[src/rtl/keypad_scan_ctrl.sv]
// rtl/keypad_scan_ctrl.sv - 4x4 matrix keypad scanner with shared debounce and one-entry key buffer
//
// Drives one keypad column low at a time, samples the synchronized rows,
// debounces with a single shared counter and hands accepted key codes to
// the consumer through a single-entry valid/ready buffer.
//
// Ports:
//   clk        system clock
//   rst_n      asynchronous active-low reset
//   row_n[3:0] keypad rows, active-low, asynchronous to clk
//   col_n[3:0] column drive, active-low, exactly one bit low
//   key_code   accepted key = {row[1:0], col[1:0]}
//   key_valid  key_code holds an unconsumed key
//   key_ready  consumer takes key_code when key_valid & key_ready
//   key_held   high while a debounced single key is held down
//   overrun    one-cycle pulse when an accepted key found the buffer full

module keypad_scan_ctrl #(
  parameter int SCAN_DIV = 1200,
  parameter int DEB_CNT  = 240000
) (
  input  logic       clk,
  input  logic       rst_n,
  input  logic [3:0] row_n,
  output logic [3:0] col_n,
  output logic [3:0] key_code,
  output logic       key_valid,
  input  logic       key_ready,
  output logic       key_held,
  output logic       overrun
);

  localparam logic [1:0] SCAN     = 2'd0;
  localparam logic [1:0] DEBOUNCE = 2'd1;
  localparam logic [1:0] PRESSED  = 2'd2;
  localparam logic [1:0] RELEASE  = 2'd3;

  localparam logic [19:0] SCAN_LAST = 20'(SCAN_DIV - 1);
  localparam logic [19:0] DEB_LAST  = 20'(DEB_CNT - 1);

  logic [3:0]  rs_meta;
  logic [3:0]  rs;
  logic [1:0]  state, state_nx;
  logic [1:0]  col, col_nx;
  logic [19:0] cnt, cnt_nx;
  logic [3:0]  pat, pat_nx;
  logic        held_nx;
  logic        accept;
  logic [3:0]  pat_inv;
  logic        single_zero;
  logic [1:0]  row_idx;

  assign col_n = ~(4'b0001 << col);

  // Two-flop synchronizer; idle rows read as all ones.
  always_ff @(posedge clk or negedge rst_n) begin
    if (!rst_n) begin
      rs_meta <= 4'hF;
      rs      <= 4'hF;
    end else begin
      rs_meta <= row_n;
      rs      <= rs_meta;
    end
  end

  // A legal single press has exactly one row low in the latched pattern.
  assign pat_inv     = ~pat;
  assign single_zero = (pat_inv != 4'd0) && ((pat_inv & (pat_inv - 4'd1)) == 4'd0);

  always_comb begin
    row_idx = 2'd0;
    case (pat_inv)
      4'b0010: row_idx = 2'd1;
      4'b0100: row_idx = 2'd2;
      4'b1000: row_idx = 2'd3;
      default: row_idx = 2'd0;
    endcase
  end

  // Every counting path ends at its target with a transition that clears
  // cnt, so the counter can never run past its limit.
  always_comb begin
    state_nx = state;
    col_nx   = col;
    cnt_nx   = cnt;
    pat_nx   = pat;
    held_nx  = key_held;
    accept   = 1'b0;
    case (state)
      SCAN: begin
        if (cnt == SCAN_LAST) begin
          cnt_nx = 20'd0;
          if (rs == 4'hF) begin
            col_nx = col + 2'd1;
          end else begin
            pat_nx   = rs;
            state_nx = DEBOUNCE;
          end
        end else begin
          cnt_nx = cnt + 20'd1;
        end
      end
      DEBOUNCE: begin
        if (rs != pat) begin
          pat_nx = rs;
          cnt_nx = 20'd0;
        end else if (cnt == DEB_LAST) begin
          cnt_nx = 20'd0;
          if (pat == 4'hF) begin
            // Settled back to idle: the press was noise, move on.
            state_nx = SCAN;
            col_nx   = col + 2'd1;
          end else begin
            // Multi-key patterns also park in PRESSED, but silently.
            state_nx = PRESSED;
            held_nx  = single_zero;
            accept   = single_zero;
          end
        end else begin
          cnt_nx = cnt + 20'd1;
        end
      end
      PRESSED: begin
        cnt_nx = 20'd0;
        if (rs == 4'hF) begin
          state_nx = RELEASE;
        end
      end
      RELEASE: begin
        if (rs != 4'hF) begin
          state_nx = PRESSED;
          cnt_nx   = 20'd0;
        end else if (cnt == DEB_LAST) begin
          state_nx = SCAN;
          cnt_nx   = 20'd0;
          col_nx   = col + 2'd1;
          held_nx  = 1'b0;
        end else begin
          cnt_nx = cnt + 20'd1;
        end
      end
      default: begin
        state_nx = SCAN;
        cnt_nx   = 20'd0;
      end
    endcase
  end

  always_ff @(posedge clk or negedge rst_n) begin
    if (!rst_n) begin
      state    <= SCAN;
      col      <= 2'd0;
      cnt      <= 20'd0;
      pat      <= 4'hF;
      key_held <= 1'b0;
    end else begin
      state    <= state_nx;
      col      <= col_nx;
      cnt      <= cnt_nx;
      pat      <= pat_nx;
      key_held <= held_nx;
    end
  end

  // Single-entry output buffer. A consume and a new accept in the same
  // cycle reload directly so key_valid never drops between the two keys.
  always_ff @(posedge clk or negedge rst_n) begin
    if (!rst_n) begin
      key_code  <= 4'd0;
      key_valid <= 1'b0;
      overrun   <= 1'b0;
    end else begin
      overrun <= 1'b0;
      if (accept) begin
        if (!key_valid || key_ready) begin
          key_code  <= {row_idx, col};
          key_valid <= 1'b1;
        end else begin
          overrun <= 1'b1;
        end
      end else if (key_valid && key_ready) begin
        key_valid <= 1'b0;
      end
    end
  end

endmodule

[config.mk]
export PLATFORM = asap7
export DESIGN_NAME = keypad_scan_ctrl
export DESIGN_NICKNAME = d
export VERILOG_FILES = /design/src/rtl/keypad_scan_ctrl.sv
export SDC_FILE = /design/constraint.sdc
export NUM_CORES = 1
export LEC_CHECK = 0
export BUFFER_PORTS_ARGS = -buffer_cell BUFx2_ASAP7_75t_R
export CAP_MARGIN = 30
export CORE_UTILIZATION = 50
export CORNER = TC
export CTS_CLUSTER_DIAMETER = 20
export CTS_CLUSTER_SIZE = 40
export DETAILED_ROUTE_END_ITERATION = 10
export PLACE_DENSITY = 0.77
export RECOVER_POWER = 50
export SETUP_SLACK_MARGIN = 40.0
export SLEW_MARGIN = 20
export SYNTH_ARGS = -nofsm -noshare
export SYNTH_HDL_FRONTEND = slang
export SYNTH_SLANG_ARGS = --single-unit
[constraint.sdc]
# times in ps, capacitances in fF
create_clock -name clk -period 905 [get_ports clk]
set_clock_uncertainty 5 [all_clocks]
set_input_delay 90.5 -clock clk [delete_from_list [all_inputs] [get_ports clk]]
set_output_delay 90.5 -clock clk [all_outputs]
set_load 2 [all_outputs]
# Yosys cells after proc, flatten, opt, wreduce, memory -nomap -nowiden
# Cells that the tools add are included.
word_totals:
  ff_bits: 43
  input_bits: 7
  out_inout_bits: 11
  wordCells: 101
op_classes:
  add_sub_neg: 3
  eq_ne: 25
  n_shift: 1
  n_mux: 42
  bitwise: 3
  n_reduce_logical: 17
ops:
  columns: ["cell", "n"]
  rows:
  - ["$mux 20", 4]
  - ["$pmux 20 s4", 1]
  - ["$mux 2", 15]
  - ["$ne 2x2->1 const B", 11]
  - ["$add 20x1->20 const B", 1]
  - ["$eq 20x11->1 const B", 1]
  - ["$eq 20x18->1 const B", 1]
  - ["$mux 1", 14]
  - ["$eq 4x4->1 const B", 3]
  - ["$mux 4", 3]
  - ["$pmux 2 s3", 2]
  - ["$reduce_and 6->1", 2]
  - ["$not 4->4", 2]
  - ["$pmux 2 s4", 1]
  - ["$pmux 4 s2", 1]
  - ["$reduce_and 8->1", 1]
  - ["$reduce_bool 2->1", 3]
  - ["$and 4x4->4", 1]
  - ["$eq 2x2->1 const B", 2]
  - ["$eq 4x2->1 const B", 1]
  - ["$eq 4x3->1 const B", 1]
  - ["$logic_not 4->1", 1]
  - ["$ne 4x4->1", 1]
  - ["$ne 4x4->1 const B", 1]
  - ["other kinds (15)", 17]

# Longest topological paths before layout
# Gate-level depths: netlist of run 1.
logic_depth:
  depth_word: 11
  depth_mapped: 8
  mapped_depth_nobuf: 6

# Worst setup path before layout of run 1
# OpenSTA, ideal clock, no wires.
synth_path:
  kind: "reg-to-reg"
  startpoint: "reg cnt[0]"
  endpoint: "reg cnt[19]"
  setup_ps: 18.5
  arrival_ps: 325.5
  required_ps: 881.5
  setup_slack_ps: 555.9
  path_stages_with_launch: 8
  path_buffers: 1
  synth_period_minus_slack_ps: 349.1
  cell_sequence: "DFFASRHQNx1 > OR4x1 > BUFx3 > OR4x1 > OR4x1 > OR3x1 > XOR2x2 > AND2x4"
synth_between:
  elab_chain_len: 4
  elab_cells_between_ends: 8
  classes_between: "add/sub (1); eq/ne (2); mux (5)"
synth_lines:
  columns: ["item", "line", "text"]
  rows:
  - ["from (decl)", "45", "logic [19:0] cnt, cnt_nx;"]
  - ["from (signal assigned)", "159", "cnt <= cnt_nx;"]
  - ["$add 20x1->20 or $eq 20x18->1 (tied branches)", null, null]
  - ["$mux 20", "107, 133", null]
  - ["$mux 20, on equally long branches", "130, 104", null]
  - ["$pmux 20 s4 *", "89", "case (state)"]
  - ["via cnt_nx[19]", "45", null]
# The timed path passes the listed nets; every way through them passes the cells marked *.
# A chain may end at the register's enable or synchronous reset.

# Worst setup path in the final report of run 1
# Ends and elaborated chain as after synthesis.

==> run metrics, run 1 <==
HPWL Detailed 356 um; fin cells 342; Crit path buffers/inverters 0; clock slew at reported path FFs approximately 46 ps; multi-input logic area between 10 and 15 um2; critical path type reg2reg; Max IR drop VDD 0.000547 V; GRT overflow 0; CP startpoint kind flip-flop; slowest CP cell DFFASRHQNx1; PD cells 1850 mW/mm2; largest net degree at the start of global routing 44; routed via count ~2100; Initial Util 52.1%; worst min-delay path startpoint row_n[1]; status completed; Die Y-Extent 10.1 um; Yosys reg bits 43; die area ~100 um2; Clk Latency, worst-skew pair a little under 60 ps; Slew @ Worst Pin approximately 200 ps; relative slew slack 37.2%; Area Overhead vs Synth 14.9%; total track usage 6.39%; cells along the critical path OR4x1 > OR4x1 > OR4x1 > OR3x1 > XOR2x2 > AND2x4; TNS Setup 0 ps; std cell rows 29; final worst-path cycle share 41.7%; final hold violations 0; worst reg2reg path startpoint cnt[0]$_DFF_PN0_; main area contributors after synthesis DFFASRHQNx1 49%, NAND2x1 6.1%, XNOR2x2 4.9%, AND3x1 4.8%, INVx1 4.2%; WL final 486 um; Avg Inst Size Synth 0.146 um2; CP endpoint kind flip-flop; M4 global-route usage under 10%; FF+latch area ~16 um2; global placer's final weighted congestion 0.501; max-cap viol count 0; Worst Setup SP cnt[0]$_DFF_PN0_; DR iter-0 viols 38; iteration count of the initial detailed-routing pass 3; Post-CTS Setup Bufs 0; Core ar. between 60 and 70 um2; vias in the first global route 1975; Fmax approximately 2.7 GHz; Critical Path Fanout Max 9; Die Wd 10.1 um; unrepaired setup endpoints after global routing false; Cells after DPL ~330; Most common cell on crit path OR4x1; fin nets 290; Filler cells ~340; Synth area leader DFFASRHQNx1; Leak 27.2 nW; Residual DRC 0; CTS resizes 0; slowest stage delay, CP around 84 ps; GR Layer Usage M2 between 10% and 20%; first-pass GRT wire length between 800 and 900 um; fraction of layout cells with a size suffix above 1 between 20% and 30%; # setup viols final 0; antenna-violating nets left 0; Post-Synthesis Cells 227; TritonCTS clock tree built; gr busiest metal M2; critical path required time roughly 940 ps; minimum clock period 377 ps; worst hold path class in2reg; IO buf count 17; DR WL/cell ~1.4 um; synthesized area between 30 and 40 um2; share of the synthesized area in the top cell type between 40% and 50%; maximum buffer depth of the clock tree 2; Unique masters post-synth 29; crit path DAT 416 ps; TritonCTS buffer count 5; hold_buf cts 0; M3 GRT Util 13.3%; Final Max Tran Viols 0; vias per cell slightly above 6; CP delay by family, top simple AND/OR/NAND/NOR gates; Root Buffer BUFx2; sequential fraction of the synthesis area between 40% and 50%; CTS sink count 43; n_diodes 0; I/O pins 18; Yosys warnings 1; H-tree depth 2
==> where the power goes <==
group	internal [W]	switching, W
sequential	0.0000358	0.000000586
combinational	0.00000141	0.00000319
clock	0.00000810	0.0000213
total	0.0000453	0.0000250
==> flip-flops by register name, indices dropped and copies added (netlist names) <==
register and cells:
cnt 20, col 2, key_code 4, key_held 1, key_valid 1, overrun 1, pat 4, rs 4
rs_meta 4, state 2
==> worst paths after layout <==
path	endpoint	slack, ps	cells after the start
worst max register to register	cnt[19]$_DFF_PN0_	528	6
min in group asynchronous	cnt[1]$_DFF_PN0_	63	1
worst min register to register	rs[3]$_DFF_PN1_	40	1
worst max-delay path	cnt[19]$_DFF_PN0_	528	6
max in group asynchronous	pat[1]$_DFFE_PN1P_	750	1
worst min-delay path	rs_meta[1]$_DFF_PN1_	19	1
==> synth_stat cells, drive strengths merged <==
library cell	number
OA21	12
DFFASRHQN	43
AND2	6
XNOR2	10
AND4	6
OR4	9
AOI21	2
AO22	1
NAND2	23
TIEHI	1
OR2	7
AO21	6
NOR2	6
OA211	2
OAI22	1
NAND3	2
AOI22	1
BUF	10
AND5	4
OAI21	4
XOR2	3
INV	32
NOR3	1
OR3	15
AND3	18
OR5	2
==> cell type report <==
cell class	count	share of cell area, %
Inverter	32	3.69
Clock buffer	5	0.960
Timing Repair Buffer	17	3.27
Multi-Input combinational cell	141	38.3
Tap cell	58	4.46
Sequential cell	43	43.0
Tie cell	43	4.96
Clock inverter	3	1.42
==> worst reg2reg max path: stages, from the launching register on <==
cell and delay (ps):
DFFASRHQNx1 84, OR4x1 71, OR4x1 57, OR4x1 53, OR3x1 39, XOR2x2 37
AND2x4 18
==> placed cells by master (no fill, tap or decap), types with 3 or more instances in the layout <==
master       instances
XOR2x2               3
TIEHIx1             43
AND5x1               4
AO21x1               5
NAND2x1             23
OAI21x1              4
AND3x1              18
XNOR2x2             10
AND4x1               6
OR2x2                7
OR3x1               15
BUFx2               22
OA21x2              12
INVx1               32
AND2x2               5
NOR2x1               6
DFFASRHQNx1         43
OR4x1                9
==> per-layer routing <==
layer | share of wire, % | wire length [um]
M2 | 38 | 187
M3 | 51 | 246
M4 | 8.4 | 41
M5 | 2.1 | 10
M6 | 0 | 0
M7 | 0 | 0
==> cell families after synthesis <==
kind of cell / after synthesis / synth area share [%]
and+or+nand+nor: 99 / 28.2
DFF: 43 / 49.3
other: 1 / 0.132
buffers and inverters: 42 / 6.53
AOI/OAI and AO/OA: 29 / 9.44
xor gates and xnor gates: 13 / 6.31
==> through the flow <==
step / power (W) / cell area [um2] / worst slack [ps] / util (%) / hold slack (ps)
after floorplan: 0.0000403 / 34.9 / 556 / - / 41.6
after global placement: 0.0000423 / 37.0 / 543 / 58.4 / 41.8
after detailed placement: 0.0000424 / 37.0 / 538 / 58.4 / 42.7
after CTS: 0.0000706 / 38.0 / 528 / 59.8 / 18.0
after global routing: 0.0000729 / 38.0 / 519 / 59.8 / 14.0
final: 0.0000704 / 38.0 / 528 / 59.8 / 19.0
(Power assumes the default switching activity.)
==> inputs of run 2 (changes only) <==
--- a/config.mk
+++ b/config.mk
@@ -12,7 +12,7 @@
 export CTS_CLUSTER_DIAMETER = 20
 export CTS_CLUSTER_SIZE = 40
 export DETAILED_ROUTE_END_ITERATION = 10
-export PLACE_DENSITY = 0.77
+export PLACE_DENSITY = 0.8
 export RECOVER_POWER = 50
 export SETUP_SLACK_MARGIN = 40.0
 export SLEW_MARGIN = 20
==> constraint.sdc (replaced) <==
# times in ps, capacitances in fF
create_clock -name clk -period 305 [get_ports clk]
set_clock_uncertainty 5 [all_clocks]
set_input_delay 30.5 -clock clk [delete_from_list [all_inputs] [get_ports clk]]
set_output_delay 30.5 -clock clk [all_outputs]
set_load 2 [all_outputs]
==> run 2 against run 1 <==
  * Critical path type unchanged
  * Power rose to 3.0 times the previous value
  * Critical endpoint unchanged
  * Utilization rose by 11 points
  * Largest cell class unchanged
  * Design area is 18% higher
  * Routed wire length up 23%
  * Flip-flop and latch count is the same
  * The flow now finishes with violations (negative setup slack)
  * Clock power increased to 2.9 times the previous value
  * Register-to-register slack got worse by 540 ps
  * Via count is 16% higher
==> run metrics, run 2 (synthesized netlist as in run 1, its figures left out) <==
status finished with violations; failing checks negative setup slack; minimum clock period 321 ps (-56.5 ps); vias in the first global route 2389 (+21%); Hold Slack 6.52 ps (-12.5 ps); register with the most flip-flops cnt; # setup viols final 21 (+21); unrepaired setup endpoints after global routing true; final hold violations 0 (unchanged); DR iter-0 viols 72 (+89%); Residual DRC 0 (unchanged); H-tree depth 2 (unchanged); GR Layer Usage M2 17.9% (+4.1 points); CP endpoint kind flip-flop; Leak 42.4 nW (+56%); Clk Latency, worst-skew pair 58 ps (about the same); M3 GRT Util 16.3% (+3.0 points); fraction of layout cells with a size suffix above 1 41.7% (+18 points); max FFs per register 20 (unchanged); total track usage 7.90% (+1.5 points); IO buf count 17 (unchanged); worst reg2reg path depth 7 (+1); Critical Path Fanout Max 2 (-7); WL final 600 um (+23%); fin cells 418 (+22%); PD cells 4670 mW/mm2 (+150%); Slew @ Worst Pin 87.3 ps (-114 ps); worst hold path class in2async; max-cap viol count 0 (unchanged); first-pass GRT wire length 1020 um (+21%); TritonCTS clock tree built; placed cell area 41.2 um2 (+11%); Area Overhead vs Synth 35.9%; iteration count of the initial detailed-routing pass 3 (unchanged); global placer's final weighted congestion 0.577 (+15%); Core ar. 63.4 um2 (unchanged); FF+latch area 16.3 um2 (unchanged); antenna-violating nets left 0 (unchanged); HPWL Detailed 440 um (+24%); Initial Util 52.1% (unchanged); largest net degree at the start of global routing 21 (-52%); CTS sink count 43 (unchanged); Final Max Tran Viols 0 (unchanged); TNS Setup -144 ps (-144 ps); n_diodes 0 (unchanged); crit path DAT 359 ps (-56 ps); CP startpoint kind flip-flop; Fmax 3.12 GHz (+18%); Max IR drop VDD 0.00173 V (+220%); M4 global-route usage 1.58% (-0.32 points); fin nets 366 (+26%); gr busiest metal M2; Design Area, Final 44.9 um2 (+18%); Cells after DPL 377 (+13%); critical path required time 344 ps (-600 ps); pre-CTS setup slack -15.5 ps (-554 ps); final worst-path cycle share 105% (+63 points); most frequent cells in the layout 53 x BUFx3, 43 x DFFASRHQNx1, 43 x TIEHIx1; maximum buffer depth of the clock tree 2 (unchanged); relative slew slack 72.7% (+35 points); clock slew at reported path FFs 42 ps (-3 ps); vias per cell 5.82 (-5.3%); I/O pins 18 (unchanged); TritonCTS buffer count 5 (unchanged); Die Wd 10.1 um (unchanged); fin worst setup slack -15.6 ps (-543 ps); std cell rows 29 (unchanged); Filler cells 309 (-9.6%); die area 103 um2 (unchanged); Die Y-Extent 10.1 um (unchanged); DR WL/cell 1.44 um (+1.0%); Root Buffer BUFx2; multi-input logic area 15.0 um2 (+2.9%); commonest non-fill, non-tap cell in the layout BUFx3; routed via count 2433 (+16%); critical path type reg2reg; GRT overflow 0 (unchanged)
==> run 2: changes by cell type in the layout (fill, tap and decap cells not counted), moves of 2 or more <==
cell and change:
INVx4 +2, BUFx6f +6, BUFx2 +17, BUFx3 +53, INVx2 +2, INVx1 -2
==> run 2: where the power goes <==
part / switching [W] / internal, W / total (W) / leakage, nW
registers: 0.00000177 / 0.000106 / 0.000108 / 6.73
clock network: 0.0000615 / 0.0000225 / 0.0000840 / 0.699
logic: 0.0000106 / 0.00000724 / 0.0000179 / 35.0
total: 0.0000739 / 0.000136 / 0.000210 / 42.4
==> run 2: layer usage <==
layer  up-vias  share of wire, %  wire (um)
M5           0               2.0         12
M7           -                 0          0
M3         110                51        306
M6           0                 0          0
M1         975                 -          -
M2        1336                37        224
M4          12               9.5         57
==> run 2: timing repair <==
item,in CTS,in global routing
setup buffers,14,3
setup endpoints to repair,34,35
gates cloned,0,0
hold buffers,16,0
gates resized for setup,7,2
pin swaps,21,11
hold endpoints to repair,29,0
==> run 2: metrics by stage <==
stage / util, % / total power, W
finish: 70.8 / 0.000210
global route: 70.8 / 0.000216
CTS: 70.2 / 0.000210
detailed placement: 65.0 / 0.000126
global placement: 65.0 / 0.000126
floorplan: - / 0.000120
==> run 2: path summary, 6_finish.rpt <==
path | from | to | slack [ps]
worst min-delay path | rst_n | rs_meta[0]$_DFF_PN1_ | 7
worst max-delay path | cnt[5]$_DFF_PN0_ | cnt[19]$_DFF_PN0_ | -16
min in group clk | key_ready | overrun$_DFF_PN0_ | 8
worst min register to register | rs_meta[0]$_DFF_PN1_ | rs[0]$_DFF_PN1_ | 40
worst max register to register | cnt[5]$_DFF_PN0_ | cnt[19]$_DFF_PN0_ | -16
max in group asynchronous | rst_n | cnt[9]$_DFF_PN0_ | 200
==> run 2: cell type report <==
| type | instances | area share, % |
|---|---|---|
| clock buffers | 5 | 0.812 |
| clock inverters | 3 | 0.649 |
| inverters | 32 | 3.18 |
| multi-input cells | 141 | 33.3 |
| flip-flops and latches | 43 | 36.3 |
| well taps | 58 | 3.77 |
| tie cells | 43 | 4.19 |
| repair buffers | 93 | 17.8 |
==> run 2: worst max-delay path: stages, from the launching register on <==
cell	delay (ps)
DFFASRHQNx1	70
BUFx3	25
OR4x1	42
OR4x1	38
OR4x1	39
OR3x1	35
XOR2x2	36
AND2x4	18
==> inputs of run 3 (changes only) <==
--- a/config.mk
+++ b/config.mk
@@ -10,10 +10,10 @@
 export CORE_UTILIZATION = 50
 export CORNER = TC
 export CTS_CLUSTER_DIAMETER = 20
-export CTS_CLUSTER_SIZE = 40
+export CTS_CLUSTER_SIZE = 24
 export DETAILED_ROUTE_END_ITERATION = 10
 export PLACE_DENSITY = 0.8
-export RECOVER_POWER = 50
+export RECOVER_POWER = 25
 export SETUP_SLACK_MARGIN = 40.0
 export SLEW_MARGIN = 20
 export SYNTH_ARGS = -nofsm -noshare
==> constraint.sdc (replaced) <==
# times in ps, capacitances in fF
create_clock -name clk -period 280 [get_ports clk]
set_clock_uncertainty 5 [all_clocks]
set_input_delay 28 -clock clk [delete_from_list [all_inputs] [get_ports clk]]
set_output_delay 28 -clock clk [all_outputs]
set_load 2 [all_outputs]
==> run 3 against run 2 <==
  * The run still ends with negative setup slack unresolved
  * Die area did not move
  * Critical path depth fell by 1
  * Sequential share of layout area down 1.7 points
  * Critical endpoint is now key_code[0]$_DFFE_PN0P_
==> run metrics, run 3 (synthesized netlist as in run 1, its figures left out) <==
global placer's final weighted congestion 0.538 (-6.8%); total track usage 8.00% (+0.10 points); unrepaired setup endpoints after global routing true; Initial Util 52.1% (unchanged); Die Y-Extent 10.1 um (unchanged); I/O pins 18 (unchanged); fraction of layout cells with a size suffix above 1 44.9% (+3.3 points); routed via count 2558 (+5.1%); std cell rows 29 (unchanged); GRT overflow 0 (unchanged); Area Overhead vs Synth 42.6%; worst reg2reg path depth 6 (-1); final worst-path cycle share 115% (+9.8 points); TNS Setup -884 ps (-741 ps); max-cap viol count 0 (unchanged); Design Area, Final 47.1 um2 (+4.9%); n_diodes 0 (unchanged); critical path endpoint key_code[0]$_DFFE_PN0P_; commonest non-fill, non-tap cell in the layout BUFx3; first-pass GRT wire length 1050 um (+2.6%); fin worst setup slack -41.8 ps (-26.2 ps); Residual DRC 0 (unchanged); vias per cell 5.89 (+1.3%); RR Endpoint key_code[0]$_DFFE_PN0P_; largest net degree at the start of global routing 35 (+67%); Slew @ Worst Pin 172 ps (+84.4 ps); DR WL/cell 1.49 um (+4.0%); max FFs per register 20 (unchanged); TritonCTS clock tree built; Fmax 3.11 GHz (-0.38%); Worst Setup SP cnt[2]$_DFF_PN0_; critical path type reg2reg; most frequent cells in the layout 72 x BUFx3, 43 x DFFASRHQNx1, 43 x TIEHIx1; failing checks negative setup slack; CP endpoint kind flip-flop; clock slew at reported path FFs 37 ps (-6 ps); worst reg2reg path startpoint cnt[2]$_DFF_PN0_; critical path required time 314 ps (-30 ps); die area 103 um2 (unchanged); final hold violations 0 (unchanged); TritonCTS buffer count 5 (unchanged); WL final 648 um (+8.0%); Hold Slack 9.86 ps (+3.34 ps); iteration count of the initial detailed-routing pass 3 (unchanged); DR iter-0 viols 64 (-11%); Core ar. 63.4 um2 (unchanged); vias in the first global route 2441 (+2.2%); Leak 46.8 nW (+10%); IO buf count 17 (unchanged); fin nets 383 (+4.6%); maximum buffer depth of the clock tree 2 (unchanged); relative slew slack 46.3% (-26 points); HPWL Detailed 442 um (+0.36%); R2R setup slack -42 ps (-26 ps); Final Max Tran Viols 0 (unchanged); # setup viols final 35 (+67%); CTS sink count 43 (unchanged); Max IR drop VDD 0.00213 V (+23%); register with the most flip-flops cnt; worst hold path class in2async; Clk Latency, worst-skew pair 54 ps (-4 ps); utilization after layout 74.3% (+3.5 points); PD cells 5070 mW/mm2 (+8.6%); Critical Path Fanout Max 8 (+6); H-tree depth 2 (unchanged); Die Wd 10.1 um (unchanged); CP startpoint kind flip-flop; Root Buffer BUFx2; antenna-violating nets left 0 (unchanged); crit path DAT 356 ps (-4 ps); status finished with violations; minimum clock period 322 ps (+1.21 ps); placed cell area 42.5 um2 (+3.0%)
[run 3: cell types whose count changed in the layout (fill, tap and decap cells not counted), sizes merged]
| cell | before | now |
|---|---|---|
| INV | 35 | 32 |
| BUF | 98 | 117 |
[run 3: worst min path at each step]
| stage | depth (start not counted) | start | slack, ps | to |
|---|---|---|---|---|
| 2_1_floorplan | 0 | rst_n | -4 | pat[0]$_DFFE_PN1P_ |
| 3_3_place_gp | 1 | row_n[0] | 28 | rs_meta[0]$_DFF_PN1_ |
| 3_5_place_dp | 1 | row_n[1] | 28 | rs_meta[1]$_DFF_PN1_ |
| 4_1_cts | 2 | rst_n | 10 | state[1]$_DFFE_PN0P_ |
| 5_1_grt | 4 | row_n[2] | 11 | rs_meta[2]$_DFF_PN1_ |
| 6_report | 2 | rst_n | 10 | state[0]$_DFFE_PN0P_ |
[run 3: layout make-up]
type | instances | area [um2]
Sequential cell | 43 | 16.3
Fill cell | 287 | 16.3
Multi-Input combinational cell | 141 | 15.5
Timing Repair Buffer | 110 | 9.58
Tie cell | 43 | 1.88
Tap cell | 58 | 1.69
Inverter | 32 | 1.44
Clock buffer | 7 | 0.744
[run 3: routing by layer]
| metal | part of all wire [%] | vias up | wire, um | track usage [%] |
|---|---|---|---|---|
| M4 | 10 | 13 | 66 | 1.99 |
| M2 | 33 | 1375 | 216 | 16.9 |
| M6 | 0 | 0 | 0 | 0 |
| M1 | - | 1007 | - | - |
| M5 | 2.0 | 0 | 13 | 1.65 |
| M7 | 0 | - | 0 | 0 |
| M3 | 54 | 163 | 351 | 18.1 |
[run 3: what timing repair did]
action,4_1_cts,5_1_grt
pin swaps,25,16
hold buffers,14,0
setup buffers,19,4
endpoints found under the hold margin,27,0
setup endpoints to repair,35,37
resized for setup,9,5
[run 3: through the flow]
stage	setup WS, ps	instances	power [W]
floorplan	-65.3	269	0.000130
global placement	-36.9	390	0.000139
detailed placement	-43.0	390	0.000139
CTS	-39.2	430	0.000240
global route	-46.3	434	0.000246
finish	-41.8	434	0.000239
[run 3: report_power, final]
group | switching (W) | internal [W]
logic | 0.0000119 | 0.00000888
clock network | 0.0000554 | 0.0000451
registers | 0.00000185 | 0.000116
[run 3: worst max-delay path: stages (launching register included)]
cell and delay [ps]:
DFFASRHQNx1 67, OR4x1 55, OR2x2 31, OR4x1 42
OR4x2 63, NAND2x1 19, OA21x2 23
